[src/rtl/fifo_synch_flush.sv]
// Single-clock show-ahead FIFO with oldest-entry flush, occupancy level, almost flags and error pulses.
// Pushes when full and pops when empty are dropped and flagged one cycle later; flags depend only on registered pointers.
module fifo_synch_flush #(
  parameter int DATA_WIDTH    = 8,
  parameter int POINTER_WIDTH = 6,
  parameter int AFULL_THRESH  = (1 << POINTER_WIDTH) - 4,
  parameter int AEMPTY_THRESH = 4
) (
  input  logic                     clk,
  input  logic                     rst,
  input  logic [DATA_WIDTH-1:0]    data_in,
  input  logic                     push,
  input  logic                     pop,
  input  logic                     flush,
  input  logic [POINTER_WIDTH:0]   flush_size,
  output logic [DATA_WIDTH-1:0]    data_out,
  output logic                     full,
  output logic                     empty,
  output logic [POINTER_WIDTH:0]   level,
  output logic                     almost_full,
  output logic                     almost_empty,
  output logic                     overflow,
  output logic                     underflow
);

  localparam int DEPTH = 1 << POINTER_WIDTH;
  localparam logic [POINTER_WIDTH:0] DEPTH_LVL = {1'b1, {POINTER_WIDTH{1'b0}}};
  localparam logic [POINTER_WIDTH:0] PTR_ONE   = {{POINTER_WIDTH{1'b0}}, 1'b1};
  localparam logic [POINTER_WIDTH:0] AF_LVL    = (POINTER_WIDTH+1)'(AFULL_THRESH);
  localparam logic [POINTER_WIDTH:0] AE_LVL    = (POINTER_WIDTH+1)'(AEMPTY_THRESH);

  logic [DATA_WIDTH-1:0]  mem [DEPTH];
  logic [POINTER_WIDTH:0] wr_ptr;
  logic [POINTER_WIDTH:0] rd_ptr;
  logic [POINTER_WIDTH:0] flush_n;
  logic                   push_ok;
  logic                   pop_ok;

  // Pointers carry an extra wrap bit, so the raw difference is the occupancy.
  assign level        = wr_ptr - rd_ptr;
  assign full         = (level == DEPTH_LVL);
  assign empty        = (level == '0);
  assign almost_full  = (level >= AF_LVL);
  assign almost_empty = (level <= AE_LVL);
  assign data_out     = mem[rd_ptr[POINTER_WIDTH-1:0]];

  assign push_ok = push && !full;
  assign pop_ok  = pop && !empty && !flush;

  always_comb begin
    flush_n = level;
    if (flush_size != '0 && flush_size <= level)
      flush_n = flush_size;
  end

  always_ff @(posedge clk or posedge rst) begin
    if (rst) begin
      wr_ptr    <= '0;
      rd_ptr    <= '0;
      overflow  <= 1'b0;
      underflow <= 1'b0;
    end else begin
      if (push_ok)
        wr_ptr <= wr_ptr + PTR_ONE;
      // Flush wins over pop; the same-cycle push lands behind the flushed range.
      if (flush)
        rd_ptr <= rd_ptr + flush_n;
      else if (pop_ok)
        rd_ptr <= rd_ptr + PTR_ONE;
      overflow  <= push && full;
      underflow <= pop && empty && !flush;
    end
  end

  always_ff @(posedge clk) begin
    if (push_ok && !rst)
      mem[wr_ptr[POINTER_WIDTH-1:0]] <= data_in;
  end

endmodule

[config.mk]
export PLATFORM = ihp-sg13g2
export DESIGN_NAME = fifo_synch_flush
export DESIGN_NICKNAME = d
export VERILOG_FILES = /design/src/rtl/fifo_synch_flush.sv
export SDC_FILE = /design/constraint.sdc
export NUM_CORES = 1
export LEC_CHECK = 0
export BUFFER_PORTS_ARGS = -buffer_cell sg13g2_buf_2
export CAP_MARGIN = 20
export CORE_MARGIN = 17
export CORE_UTILIZATION = 50
export DETAILED_ROUTE_END_ITERATION = 8
export GPL_TIMING_DRIVEN = 0
export PLACE_DENSITY = 0.68
export SETUP_SLACK_MARGIN = 0.5
export SLEW_MARGIN = 20
export SYNTH_ARGS = -nofsm -noshare
export SYNTH_HDL_FRONTEND = slang
export SYNTH_SLANG_ARGS = --single-unit
export TNS_END_PERCENT = 20
[constraint.sdc]
create_clock -name clk -period 3 [get_ports clk]
set_clock_uncertainty 0.05 [all_clocks]
set_input_delay 0.45 -clock clk [delete_from_list [all_inputs] [get_ports clk]]
set_output_delay 0.45 -clock clk [all_outputs]
set_load 0.005 [all_outputs]
* After elaboration in Yosys (flattened, before gate mapping)
Memories as Yosys holds them, arrays and structs flattened.
Cells that the tools add are included.
** Word-level totals
- Latch bits :: 0
- Memories kept :: 1
- Memory bits (read-only) :: 0
- Logic and storage cells :: 33
- Output and inout port bits :: 21
- Register bits :: 16
- Bits in writable memories :: 512
** Memory list
- mem :: depth 64, width 8, rd ports 1, clocked after Yosys merged registers in 0, wr ports 1, line 32 : logic [DATA_WIDTH-1:0] mem [DEPTH];
** Operators by class
- Add/sub/neg operators :: 4
- Equal/unequal tests :: 1
- Order comparisons :: 3
- Reductions and logical operators :: 15
- Divide/modulo/power cells :: 0
- Mux-type cells :: 5
- Bitwise gates (word level) :: 0
- Shift operators :: 0
- Multipliers :: 0
** Operators with widths (count)
- $mux 7 :: 3
- $add 7x1->7 const B :: 2
- $logic_and 1x1->1 :: 8
- $add 7x7->7 :: 1
- $eq 7x7->1 const B :: 1
- $ge 7x6->1 const B :: 1
- $le 7x3->1 const B :: 1
- $le 7x7->1 :: 1
- $logic_not 7->1 :: 1
- $reduce_bool 7->1 :: 1
- $sub 7x7->7 :: 1
- $logic_not 1->1 :: 4
- $mux 1 :: 2
- $reduce_bool 2->1 :: 1

* Longest topological paths before layout
Gate-level depths: netlist of the first run.
- Word-level depth :: 7
- Depth in mapped cells :: 23
- Mapped depth without buffers :: 15

* Worst setup path before layout of the first run
No wires, ideal clock.
- Path type :: input port to flip-flop
- From :: input port flush_size[0]
- To :: register rd_ptr[6]
- Setup time :: 0.134 ns
- Stages :: 18
- Path slack :: 0.408 ns
- Data arrival time :: 2.408 ns
- Cell sequence :: buf_1 nand2_1 a21o_1 a221oi_1 buf_1 a21oi_1 or3_1 and4_1 or3_1 a21o_1 buf_2 o21ai_1 nand4_1 a22oi_1 buf_8 nand3b_1 and4_1 nand4_1
** On the way
- Word-level cells in the longest chain between the ends :: 5
- Elaborated cells between the ends (all ways) :: 6
- Classes of those cells :: add/sub: 1; order compare: 1; mux: 2; reduce/logical: 2
** Ends and longest elaborated chain
- from (decl) :: line 15 : input logic [POINTER_WIDTH:0] flush_size,
- $le 7x7->1 or $reduce_bool 7->1 (tied branches) :: line 52 : if (flush_size != '0 && flush_size <= level)
- $logic_and 1x1->1 :: line 52
- $mux 7 (*) :: line 52
- $add 7x7->7 (*) :: line 67 : rd_ptr <= rd_ptr + flush_n;
- $mux 7 (*) :: line 66 : if (flush)
- to (signal assigned) :: line 67
- to (signal assigned) :: line 69 : rd_ptr <= rd_ptr + PTR_ONE;
- to (decl) :: line 34 : logic [POINTER_WIDTH:0] rd_ptr;
Mark *: on every way between the ends. The rest lies on a longest branch, timed or not.
A chain may end at the register's enable or synchronous reset.

* Final worst setup path of the first run
- From :: register rd_ptr[0]
- To :: register rd_ptr[6]
** On the way
- Word-level cells in the longest chain between the ends :: 6
- Elaborated cells between the ends (all ways) :: 13
- Classes of those cells :: add/sub: 3; order compare: 1; mux: 3; reduce/logical: 6
** Ends and longest elaborated chain
- $sub 7x7->7 :: line 40 : assign level = wr_ptr - rd_ptr;
- $le 7x7->1 or $logic_not 7->1 (tied branches) :: line 52, 42
- $logic_and 1x1->1 or $logic_not 1->1 (tied branches) :: line 52, 48
- $mux 7 or $logic_and 1x1->1 (tied branches) :: line 52, 48
- $add 7x7->7 or $logic_and 1x1->1 (tied branches) :: line 67, 48
- $mux 7 or $reduce_bool 2->1 (tied branches)
Several ways; a longest one is shown, not always the timed one. The select of a mux whose other input is x is not followed.

==> impl_results.md, run 1 <==
* Outcome: finished, violations left
* Failing checks: fanout limit
* Fraction of layout cells with a size suffix above 1 at 0.150
* CP delay by family, top: simple AND/OR/NAND/NOR gates
* CP bufs+invs at 6
* Cell Int Power at 23.1 mW
* Max Freq at 361 MHz
* Unique masters post-synth at 41
* Switching share of power at 0.238
* Post-synth top area cell: dfrbpq_1
* WL/cell at 43.0 um
* Type of origin of the critical path: flop
* Max-slew headroom at 0.791
* Post-route ant nets at 0
* Crit path capture type: flop
* Reg2Reg Depth at 20
* CP cell instances: buf_8 -> nor2b_2 -> a221oi_1 -> buf_4 -> o21ai_1 -> buf_4 -> buf_8 -> a21o_1 -> buf_1 -> a221oi_1 -> or3_1 -> nor4_2 -> a21oi_1 -> a221oi_1 -> or4_1 -> a22oi_1 -> buf_8 -> o21ai_1 -> and4_1 -> nand4_1
* Cells after Synth at 1790
* FF-to-FF setup slack at 230 ps
* CP Depth at 20
* Site Rows at 80
* Post-synthesis sequential area ratio at 0.552
* IO Pins at 41
* Pre-CTS setup slack at -779 ps
* Count leader, synth: dfrbpq_1
* Crit-path max FO at 8
* Mapped Area at 0.0469 mm^2
* Root buf cell: buf_16
* Hold Vio Cnt, Final at 0
* Pleak at 2580 nW
* Htree depth at 4
* Worst hold path class: primary input to flop
* CTS Buf Count at 83
* Total power per unit cell area at 508 mW/mm^2
* Final non-filler cell total at 2613
* Clock latency on the worst-skew pair at 340 ps
* Slowest stage delay, CP at 230 ps
* CTS Hold Bufs at 0
* Actual slew at the worst max-slew pin at 525 ps
* Peak supply drop at 7.19 mV
* Clock group share of total power at 0.230
* DR vias at 17.1k
* Top FF cell, synth: dfrbpq_1
* Placed cell area at 0.0516 mm^2
* Drt initial violations at 1310
* Synth area leaders: dfrbpq_1 55%, mux2_1 20%, mux4_1 13%
* TritonCTS Sinks at 528
* Antenna fix cells at 0
* Period utilization at 0.922
* First-pass GRT wire length at 158000 um
* Avg Cell Area, Syn at 26.2 um^2
* Setup ws final at 233 ps
* Fillers at 3980
* Grt ovf at 0
* Finished Core Util at 0.645
* Core footprint at 0.0925 mm^2
* Initial Util at 0.507
* Clock-pin slew on the worst setup and hold paths at 30 ps
* Seq pwr share at 0.425
* RSZ-0062 raised after global routing: yes
* Number of max-fanout violations in the final report at 1
* NetSw at 7.20 mW
* Initial antenna violation count at 0
* GRT Total Usage at 0.125
* Synthesis-to-layout area growth at 27.1%
* Routability cong. at 0.476
* Final nets at 2621
* Chip width at 340 um
* Max Root-Sink Buffers at 3
* Req. time, crit path at 3160 ps
* # setup viols final at 0
* Synth top cells by count: 528 x dfrbpq_1, 520 x mux2_1, 164 x mux4_1, 121 x buf_1, 72 x buf_2
* # Taps at 0
* #FFs+latches synth at 528
* Final WL at 112000 um
* CP max stage cell: nor4_2
* Number of global-route vias before repair at 17.8k
* # DRC at 0
* Vert. Die Dim at 340 um
* Placed cells at 2434
* Maxcap violations at 0
* Max-slew violations at 0
* Synth warnings at 1
* Yosys top cell area share at 0.552
* Port Buffer Count at 27
* Largest net degree at the start of global routing at 17
* CP arrival at 2920 ps
* CTS tree: built
* Drt via density at 6.53
* Drt first pass iters at 7
* Hold depth at 2
* Die area at 0.116 mm^2
* DP Wirelength at 84200 um
* Logic pwr share at 0.345
* Min Tclk post-route at 2770 ps
* Post-Layout Inst Area at 0.0596 mm^2
* WHS at 210 ps
* CP Class: flop to flop
[cell families (layout without fill, tap and decap cells)]
| kind of cell | Yosys count | count (layout) | synth area share |
|---|---|---|---|
| AOI/OAI and AO/OA | 67 | 67 | 0.0144 |
| and+or+nand+nor | 247 | 247 | 0.0465 |
| muxes | 684 | 684 | 0.335 |
| other | 1 | 512 | 0.000155 |
| buffers and inverters | 242 | 554 | 0.0461 |
| xor gates and xnor gates | 21 | 21 | 0.00650 |
| DFF | 528 | 528 | 0.552 |
[stage by stage]
step	total power, mW	setup TNS [ps]
6_report	30.3	0
3_5_place_dp	21.4	-14210
5_1_grt	31.1	0
4_1_cts	29.9	0
3_3_place_gp	21.1	-1720
2_1_floorplan	19.0	0
[state kept, by name, summed over array words and instances (netlist names)]
register and count:
wr_ptr 7, underflow 1, mem 512, overflow 1
rd_ptr 7
[power by group through the flow]
stage / registers (mW) / clock network, mW / logic [mW]
floorplan: 12.7 / 0 / 6.33
global placement: 12.8 / 0 / 8.21
detailed placement: 12.9 / 0 / 8.53
CTS: 12.8 / 6.95 / 10.1
global route: 13.0 / 7.23 / 10.9
finish: 12.9 / 6.96 / 10.4
[repair_timing]
| action | 4_1_cts | 5_1_grt |
|---|---|---|
| gates resized for setup | 342 | 82 |
| setup buffers | 56 | 26 |
| pin swaps | 38 | 32 |
| setup endpoints to repair | 533 | 530 |
[cell usage in the layout (no fill, tap or decap), types with 4 or more instances in the layout]
cell type,instances
dfrbpq_1,524
mux2_1,520
tiehi,512
buf_1,214
mux4_1,164
buf_16,131
buf_8,103
buf_2,62
nand2_1,44
nor2_1,33
nor2_2,29
o21ai_1,28
buf_4,22
nand2_2,20
nand3_1,18
a21oi_1,17
inv_1,17
nand2b_1,16
nor3_1,14
and2_1,13
xnor2_1,13
nor2b_1,10
or3_1,9
xor2_1,8
a21o_1,7
nand4_1,7
a22oi_1,6
nor4_1,5
a21oi_2,5
or2_1,5
nor2b_2,4
a221oi_1,4
nor3_2,4
and4_1,4
nand3b_1,4
dfrbpq_2,4
[final timing paths]
kind | start | endpoint
max in group asynchronous | rst | wr_ptr[2]
worst max-delay path | rd_ptr[0] | rd_ptr[6]
min in group asynchronous | rst | underflow
worst min-delay path | push | overflow
worst max register to register | rd_ptr[0] | rd_ptr[6]
worst min register to register | wr_ptr[6] | wr_ptr[6]
[metal layers]
layer	vias to the layer above	GRT usage	share of wire	routed length [um]
Metal3	532	0.206	0.45	50700
Metal5	-	0	0.00061	69
Metal1	8234	-	-	-
Metal4	12	0.00434	0.042	4710
Metal2	8297	0.301	0.51	56900
[final cells by class]
| cell class | count | area (um^2) | area share |
|---|---|---|---|
| sequential | 528 | 25900 | 0.434 |
| inverter | 22 | 151 | 0.00253 |
| multi-input combinational | 1019 | 19100 | 0.320 |
| clock buffer | 97 | 4400 | 0.0738 |
| timing repair buffer | 215 | 2860 | 0.0480 |
| buffer | 220 | 3540 | 0.0595 |
| tie | 512 | 3720 | 0.0623 |
Power figures use the tool's default switching activity.
==> run 2: changes to the inputs <==
Settings changed: RECOVER_POWER set to 50.
==> run 2 against run 1 <==
- the run still ends with fanout limit unresolved
- die area is the same
- maximum frequency shrank 1.3%
- sequential share of layout area grew 0.33 points
- cell area shrank 0.75%
- count of clock-buffer cells in the layout is the same
- critical path depth grew 2
- final cell count is the same
- non-clock buffer count is the same
- register-to-register slack lost 40 ps
- via count shrank 0.23%
- highest routed layer unchanged
==> impl_results.md, run 2 (synthesis results as in run 1) <==
* Outcome: finished, violations left (unchanged)
* Failing checks: fanout limit (unchanged)
* GRT Total Usage at 0.125 (unchanged)
* Crit path capture type: flop (unchanged)
* Req. time, crit path at 3160 ps (about the same)
* Number of global-route vias before repair at 17.8k (unchanged)
* Max Freq at 357 MHz (was 361 MHz)
* Pleak at 2590 nW (was 2580 nW)
* Initial antenna violation count at 0 (unchanged)
* Largest net degree at the start of global routing at 17 (unchanged)
* IO Pins at 41 (unchanged)
* WL/cell at 43.0 um (about the same)
* Hold depth at 2 (unchanged)
* WHS at 212 ps (was 210 ps)
* FF-to-FF setup slack at 200 ps (was 230 ps)
* Post-route ant nets at 0 (unchanged)
* Drt initial violations at 1241 (was 1310)
* Max-slew violations at 0 (unchanged)
* Final nets at 2621 (unchanged)
* Clock latency on the worst-skew pair at 340 ps (about the same)
* CP arrival at 2960 ps (was 2920 ps)
* Core footprint at 0.0925 mm^2 (unchanged)
* First-pass GRT wire length at 158000 um (unchanged)
* Port Buffer Count at 27 (unchanged)
* DR vias at 17.0k (was 17.1k)
* Root buf cell: buf_16 (unchanged)
* Post-Layout Inst Area at 0.0592 mm^2 (was 0.0596 mm^2)
* Maxcap violations at 0 (unchanged)
* Final non-filler cell total at 2613 (unchanged)
* Routability cong. at 0.476 (unchanged)
* RSZ-0062 raised after global routing: yes (unchanged)
* # setup viols final at 0 (unchanged)
* Chip width at 340 um (unchanged)
* DP Wirelength at 84200 um (unchanged)
* Drt first pass iters at 8 (was 7)
* Reg2Reg Depth at 22 (was 20)
* CP Class: flop to flop (unchanged)
* Die area at 0.116 mm^2 (unchanged)
* WL Metal3 at 50500 um (was 50700 um)
* Clock-pin slew on the worst setup and hold paths at 30 ps (about the same)
* Grt ovf at 0 (unchanged)
* # DRC at 0 (unchanged)
* Total power per unit cell area at 509 mW/mm^2 (was 508 mW/mm^2)
* Max-slew headroom at 0.786 (was 0.791)
* Metal4 wire length at 4850 um (was 4710 um)
* Hold Vio Cnt, Final at 0 (unchanged)
* Antenna fix cells at 0 (unchanged)
* Crit-path max FO at 8 (unchanged)
* Min Tclk post-route at 2800 ps (was 2770 ps)
* Final WL at 112000 um (about the same)
* Max FFs per register at 512 (unchanged)
* Vert. Die Dim at 340 um (unchanged)
* Actual slew at the worst max-slew pin at 535 ps (was 525 ps)
* Setup TNS at 0 ps (unchanged)
* Initial Util at 0.507 (unchanged)
* Type of origin of the critical path: flop (unchanged)
* # Taps at 0 (unchanged)
* Synthesis-to-layout area growth at 26.2% (was 27.1%)
* Drt via density at 6.52 (was 6.53)
* Placed cell area at 0.0516 mm^2 (unchanged)
* Most frequent cells in the layout: 524 x dfrbpq_1, 520 x mux2_1, 512 x tiehi (unchanged)
* Fraction of layout cells with a size suffix above 1 at 0.132 (was 0.150)
* Peak supply drop at 7.20 mV (was 7.19 mV)
* Htree depth at 4 (unchanged)
* Worst hold path class: primary input to flop (unchanged)
* Max Root-Sink Buffers at 3 (unchanged)
* Site Rows at 80 (unchanged)
* CTS tree: built (unchanged)
* Number of max-fanout violations in the final report at 1 (unchanged)
* WL Metal2 at 56800 um (was 56900 um)
* Placed cells at 2434 (unchanged)
* Commonest non-fill, non-tap cell in the layout: dfrbpq_1 (unchanged)
* TritonCTS Sinks at 528 (unchanged)
* Period utilization at 0.935 (was 0.922)
* CTS Buf Count at 83 (unchanged)
==> run 2: changes by cell type in the layout (fill, tap and decap cells not counted) <==
cell     delta
buf_4       -8
nor3_2      -3
nor2b_2     -1
nand2_2    -10
nand2_1    +10
nor2_1     +11
buf_8      -18
buf_2       +3
nor2_2     -11
nor2b_1     +1
buf_1      +23
nor3_1      +3
==> run 2: timing repair <==
item | 4_1_cts | 5_1_grt
resized for setup | 342 | 82
setup endpoints to repair | 533 | 530
setup buffers | 56 | 26
hold buffers | 0 | 0
cloned | 0 | 0
pin swaps | 38 | 32
==> run 2: area by class of cell <==
| type | count | area, um^2 |
|---|---|---|
| multi-input cells | 1019 | 19000 |
| flip-flops and latches | 528 | 25900 |
| tie cells | 512 | 3720 |
| inverters | 22 | 151 |
| fillers | 4040 | 33300 |
| repair buffers | 215 | 2840 |
| plain buffers | 220 | 3220 |
| clock buffers | 97 | 4400 |
==> run 2: layer usage <==
metal | share of wire | up-vias | track usage
Metal1 | - | 8245 | -
Metal2 | 0.51 | 8279 | 0.301
Metal3 | 0.45 | 501 | 0.206
Metal4 | 0.043 | 10 | 0.00434
Metal5 | 0.0012 | - | 0
==> run 2: final timing paths <==
path	start	end
min	push	overflow
max	wr_ptr[1]	rd_ptr[6]
min reg2reg	wr_ptr[6]	wr_ptr[6]
max in group asynchronous	rst	wr_ptr[2]
min in group asynchronous	rst	underflow
max reg2reg	wr_ptr[1]	rd_ptr[6]
==> run 2: report_power, final <==
group	total, mW	internal, mW	switching [mW]
Combinational	10.3	6.08	4.24
Sequential	12.9	12.2	0.652
Clock	6.95	4.69	2.26
==> run 2: worst max-delay path, stage by stage (launching register included) <==
cell and delay [ps]:
dfrbpq_2 200, buf_16 70, buf_16 60, nand2b_2 40, a221oi_1 120, buf_1 140, o21ai_1 70, buf_1 110
and3_1 130, buf_8 80, o21ai_1 130, nand3_1 150, and4_1 130, buf_1 120, o21ai_1 180, nand3_1 160
buf_8 120, nand4_1 50, a22oi_1 100, buf_8 110, o21ai_1 100, and4_1 180, nand4_1 70
==> run 2: per-stage QoR <==
| step | util | power [mW] | worst slack (ps) |
|---|---|---|---|
| 6_report | 0.640 | 30.1 | 196 |
| 3_3_place_gp | 0.550 | 21.1 | -277 |
| 3_5_place_dp | 0.558 | 21.4 | -779 |
| 5_1_grt | 0.640 | 31.0 | 42.8 |
| 4_1_cts | 0.637 | 29.9 | 336 |
| 2_1_floorplan | - | 19.0 | 504 |
==> run 3: changes to the inputs <==
Settings changed: CORE_MARGIN 17 to 30, GPL_TIMING_DRIVEN 0 to not set.
==> run 3 against run 2 <==
- cell area down 5.0%
- die area up 16%
- global-route usage down 4.0 points
- sequential share of layout area up 2.3 points
- worst hold slack better by 6.6 ps
- the run still ends with fanout limit unresolved
- setup slack better by 93 ps
- count of clock-buffer cells in the layout unchanged
- largest power group unchanged
- clock power down 0.7%
- core utilization down 3.2 points
- critical path type unchanged
- wire length down 22%
==> impl_results.md, run 3 (synthesis results as in run 1) <==
* Tot Pwr at 28.1 mW (was 30.1 mW)
* Grt ovf at 0 (unchanged)
* CP cell instances: nand2b_2 -> a221oi_1 -> buf_1 -> buf_1 -> o21ai_1 -> a22oi_1 -> a21o_1 -> nand3_1 -> and4_1 -> nor2_1 -> a221oi_1 -> or4_1 -> a22oi_1 -> buf_1 -> nand3b_1 -> and4_1 -> nand4_1 (was buf_16 -> buf_16 -> nand2b_2 -> a221oi_1 -> buf_1 -> o21ai_1 -> buf_1 -> and3_1 -> buf_8 -> o21ai_1 -> nand3_1 -> and4_1 -> buf_1 -> o21ai_1 -> nand3_1 -> buf_8 -> nand4_1 -> a22oi_1 -> buf_8 -> o21ai_1 -> and4_1 -> nand4_1)
* Maxcap violations at 0 (unchanged)
* Core footprint at 0.0925 mm^2 (unchanged)
* Pleak at 2690 nW (was 2590 nW)
* Site Rows at 80 (unchanged)
* Most frequent CP cell: buf_1 (was o21ai_1)
* GRT Total Usage at 0.0852 (was 0.125)
* Period utilization at 0.903 (was 0.935)
* Port Buffer Count at 40 (was 27)
* IO Pins at 41 (unchanged)
* Failing checks: fanout limit (unchanged)
* Clock latency on the worst-skew pair at 340 ps (about the same)
* Die area at 0.134 mm^2 (was 0.116 mm^2)
* Hold Vio Cnt, Final at 0 (unchanged)
* CP arrival at 2870 ps (was 2960 ps)
* Htree depth at 4 (unchanged)
* Crit path capture type: flop (unchanged)
* CTS Buf Count at 83 (unchanged)
* R2R Path End: rd_ptr[6] (unchanged)
* Reg2Reg Depth at 17 (was 22)
* WHS at 219 ps (was 212 ps)
* Max-slew headroom at 0.856 (was 0.786)
* # DRC at 0 (unchanged)
* Fraction of layout cells with a size suffix above 1 at 0.108 (was 0.132)
* Largest net degree at the start of global routing at 17 (unchanged)
* Final WL at 87900 um (was 112000 um)
* Worst Hold Endpoint: overflow (unchanged)
* Min Tclk post-route at 2710 ps (was 2800 ps)
* Peak supply drop at 28.0 mV (was 7.20 mV)
* CP bufs+invs at 3 (was 8)
* Vert. Die Dim at 366 um (was 340 um)
* Max FFs per register at 512 (unchanged)
* CP delay by family, top: simple AND/OR/NAND/NOR gates (unchanged)
* Initial Util at 0.507 (unchanged)
* Chip width at 366 um (was 340 um)
* Number of global-route vias before repair at 16.8k (was 17.8k)
* Drt initial violations at 911 (was 1241)
* Routability cong. at 0.503 (was 0.476)
* Number of max-fanout violations in the final report at 1 (unchanged)
* Total power per unit cell area at 500 mW/mm^2 (was 509 mW/mm^2)
* Max Freq at 369 MHz (was 357 MHz)
* Commonest non-fill, non-tap cell in the layout: dfrbpq_1 (unchanged)
* Drt via density at 6.23 (was 6.52)
* Actual slew at the worst max-slew pin at 362 ps (was 535 ps)
* TritonCTS Sinks at 528 (unchanged)
* CP Class: flop to flop (unchanged)
* DR vias at 15.6k (was 17.0k)
* Hold depth at 2 (unchanged)
* Finished Core Util at 0.608 (was 0.640)
* Hold Startpoint: push (unchanged)
* DP Wirelength at 64500 um (was 84200 um)
* Crit-path max FO at 5 (was 8)
* Final non-filler cell total at 2501 (was 2613)
* Initial antenna violation count at 0 (unchanged)
* Drt first pass iters at 5 (was 8)
* Type of origin of the critical path: flop (unchanged)
* Max Root-Sink Buffers at 3 (unchanged)
* Placed cells at 2347 (was 2434)
* WL/cell at 35.1 um (was 43.0 um)
* FF-to-FF setup slack at 290 ps (was 200 ps)
* Antenna fix cells at 0 (unchanged)
* Outcome: finished, violations left (unchanged)
* Max-slew violations at 0 (unchanged)
* Slowest stage delay, CP at 210 ps (was 200 ps)
* Worst r2r src: rd_ptr[1] (was wr_ptr[1])
* CP max stage cell: nor2_1 (was dfrbpq_2)
* RSZ-0062 raised after global routing: yes (unchanged)
* Synthesis-to-layout area growth at 19.8% (was 26.2%)
* Req. time, crit path at 3160 ps (about the same)
* Most frequent cells in the layout: 523 x dfrbpq_1, 520 x mux2_1, 512 x tiehi (was 524 x dfrbpq_1, 520 x mux2_1, 512 x tiehi)
* # setup viols final at 0 (unchanged)
* Setup TNS at 0 ps (unchanged)
* Clock-pin slew on the worst setup and hold paths at 20 ps (was 30 ps)
* Worst hold path class: primary input to flop (unchanged)
* Root buf cell: buf_16 (unchanged)
* CTS tree: built (unchanged)
* # Taps at 0 (unchanged)
* Final nets at 2509 (was 2621)
* First-pass GRT wire length at 130000 um (was 158000 um)
* Post-route ant nets at 0 (unchanged)
==> run 3: changes by cell type in the layout (fill, tap and decap cells not counted), sizes merged <==
cell | before | now
buf | 532 | 420
==> run 3: repair_timing <==
action,in CTS,in global routing
gates resized for setup,144,51
pin swaps,26,19
setup endpoints to repair,521,525
setup buffers,41,16
gates cloned,0,0
hold buffers,0,0
==> run 3: metal layers <==
metal	routed length [um]	vias to the layer above	global-route usage
Metal4	2190	0	0.00151
Metal3	41400	313	0.147
Metal5	0	-	0
Metal1	-	7973	-
Metal2	44300	7301	0.197
==> run 3: final cells by class <==
| cell class | instances | area [um^2] |
|---|---|---|
| multi-input combinational | 1019 | 18900 |
| tie | 512 | 3720 |
| timing repair buffer | 323 | 3160 |
| inverter | 22 | 138 |
| sequential | 528 | 25900 |
| clock buffer | 97 | 4400 |
| fill | 4280 | 36300 |
==> run 3: worst max path at each step <==
| stage | from | to | cells after the start |
|---|---|---|---|
| after floorplan | flush_size[0] | rd_ptr[6] | 18 |
| after global placement | rd_ptr[0] | data_out[4] | 9 |
| after detailed placement | rd_ptr[0] | data_out[6] | 9 |
| after CTS | rd_ptr[2] | mem[31][2] | 17 |
| after global routing | rd_ptr[1] | mem[43][4] | 16 |
| final | rd_ptr[1] | rd_ptr[6] | 17 |
==> run 3: per-stage QoR <==
stage	setup WS, ps	area [um^2]
final	290	56200
after global routing	135	56200
after CTS	448	56000
after detailed placement	10.9	50600
after global placement	-43.7	50600
after floorplan	504	50600
==> run 3: report_power, final <==
group,switching (mW),internal [mW],total (mW)
Clock,2.21,4.69,6.90
Combinational,3.42,4.86,8.28
Sequential,0.676,12.2,12.9
Total,6.31,21.8,28.1
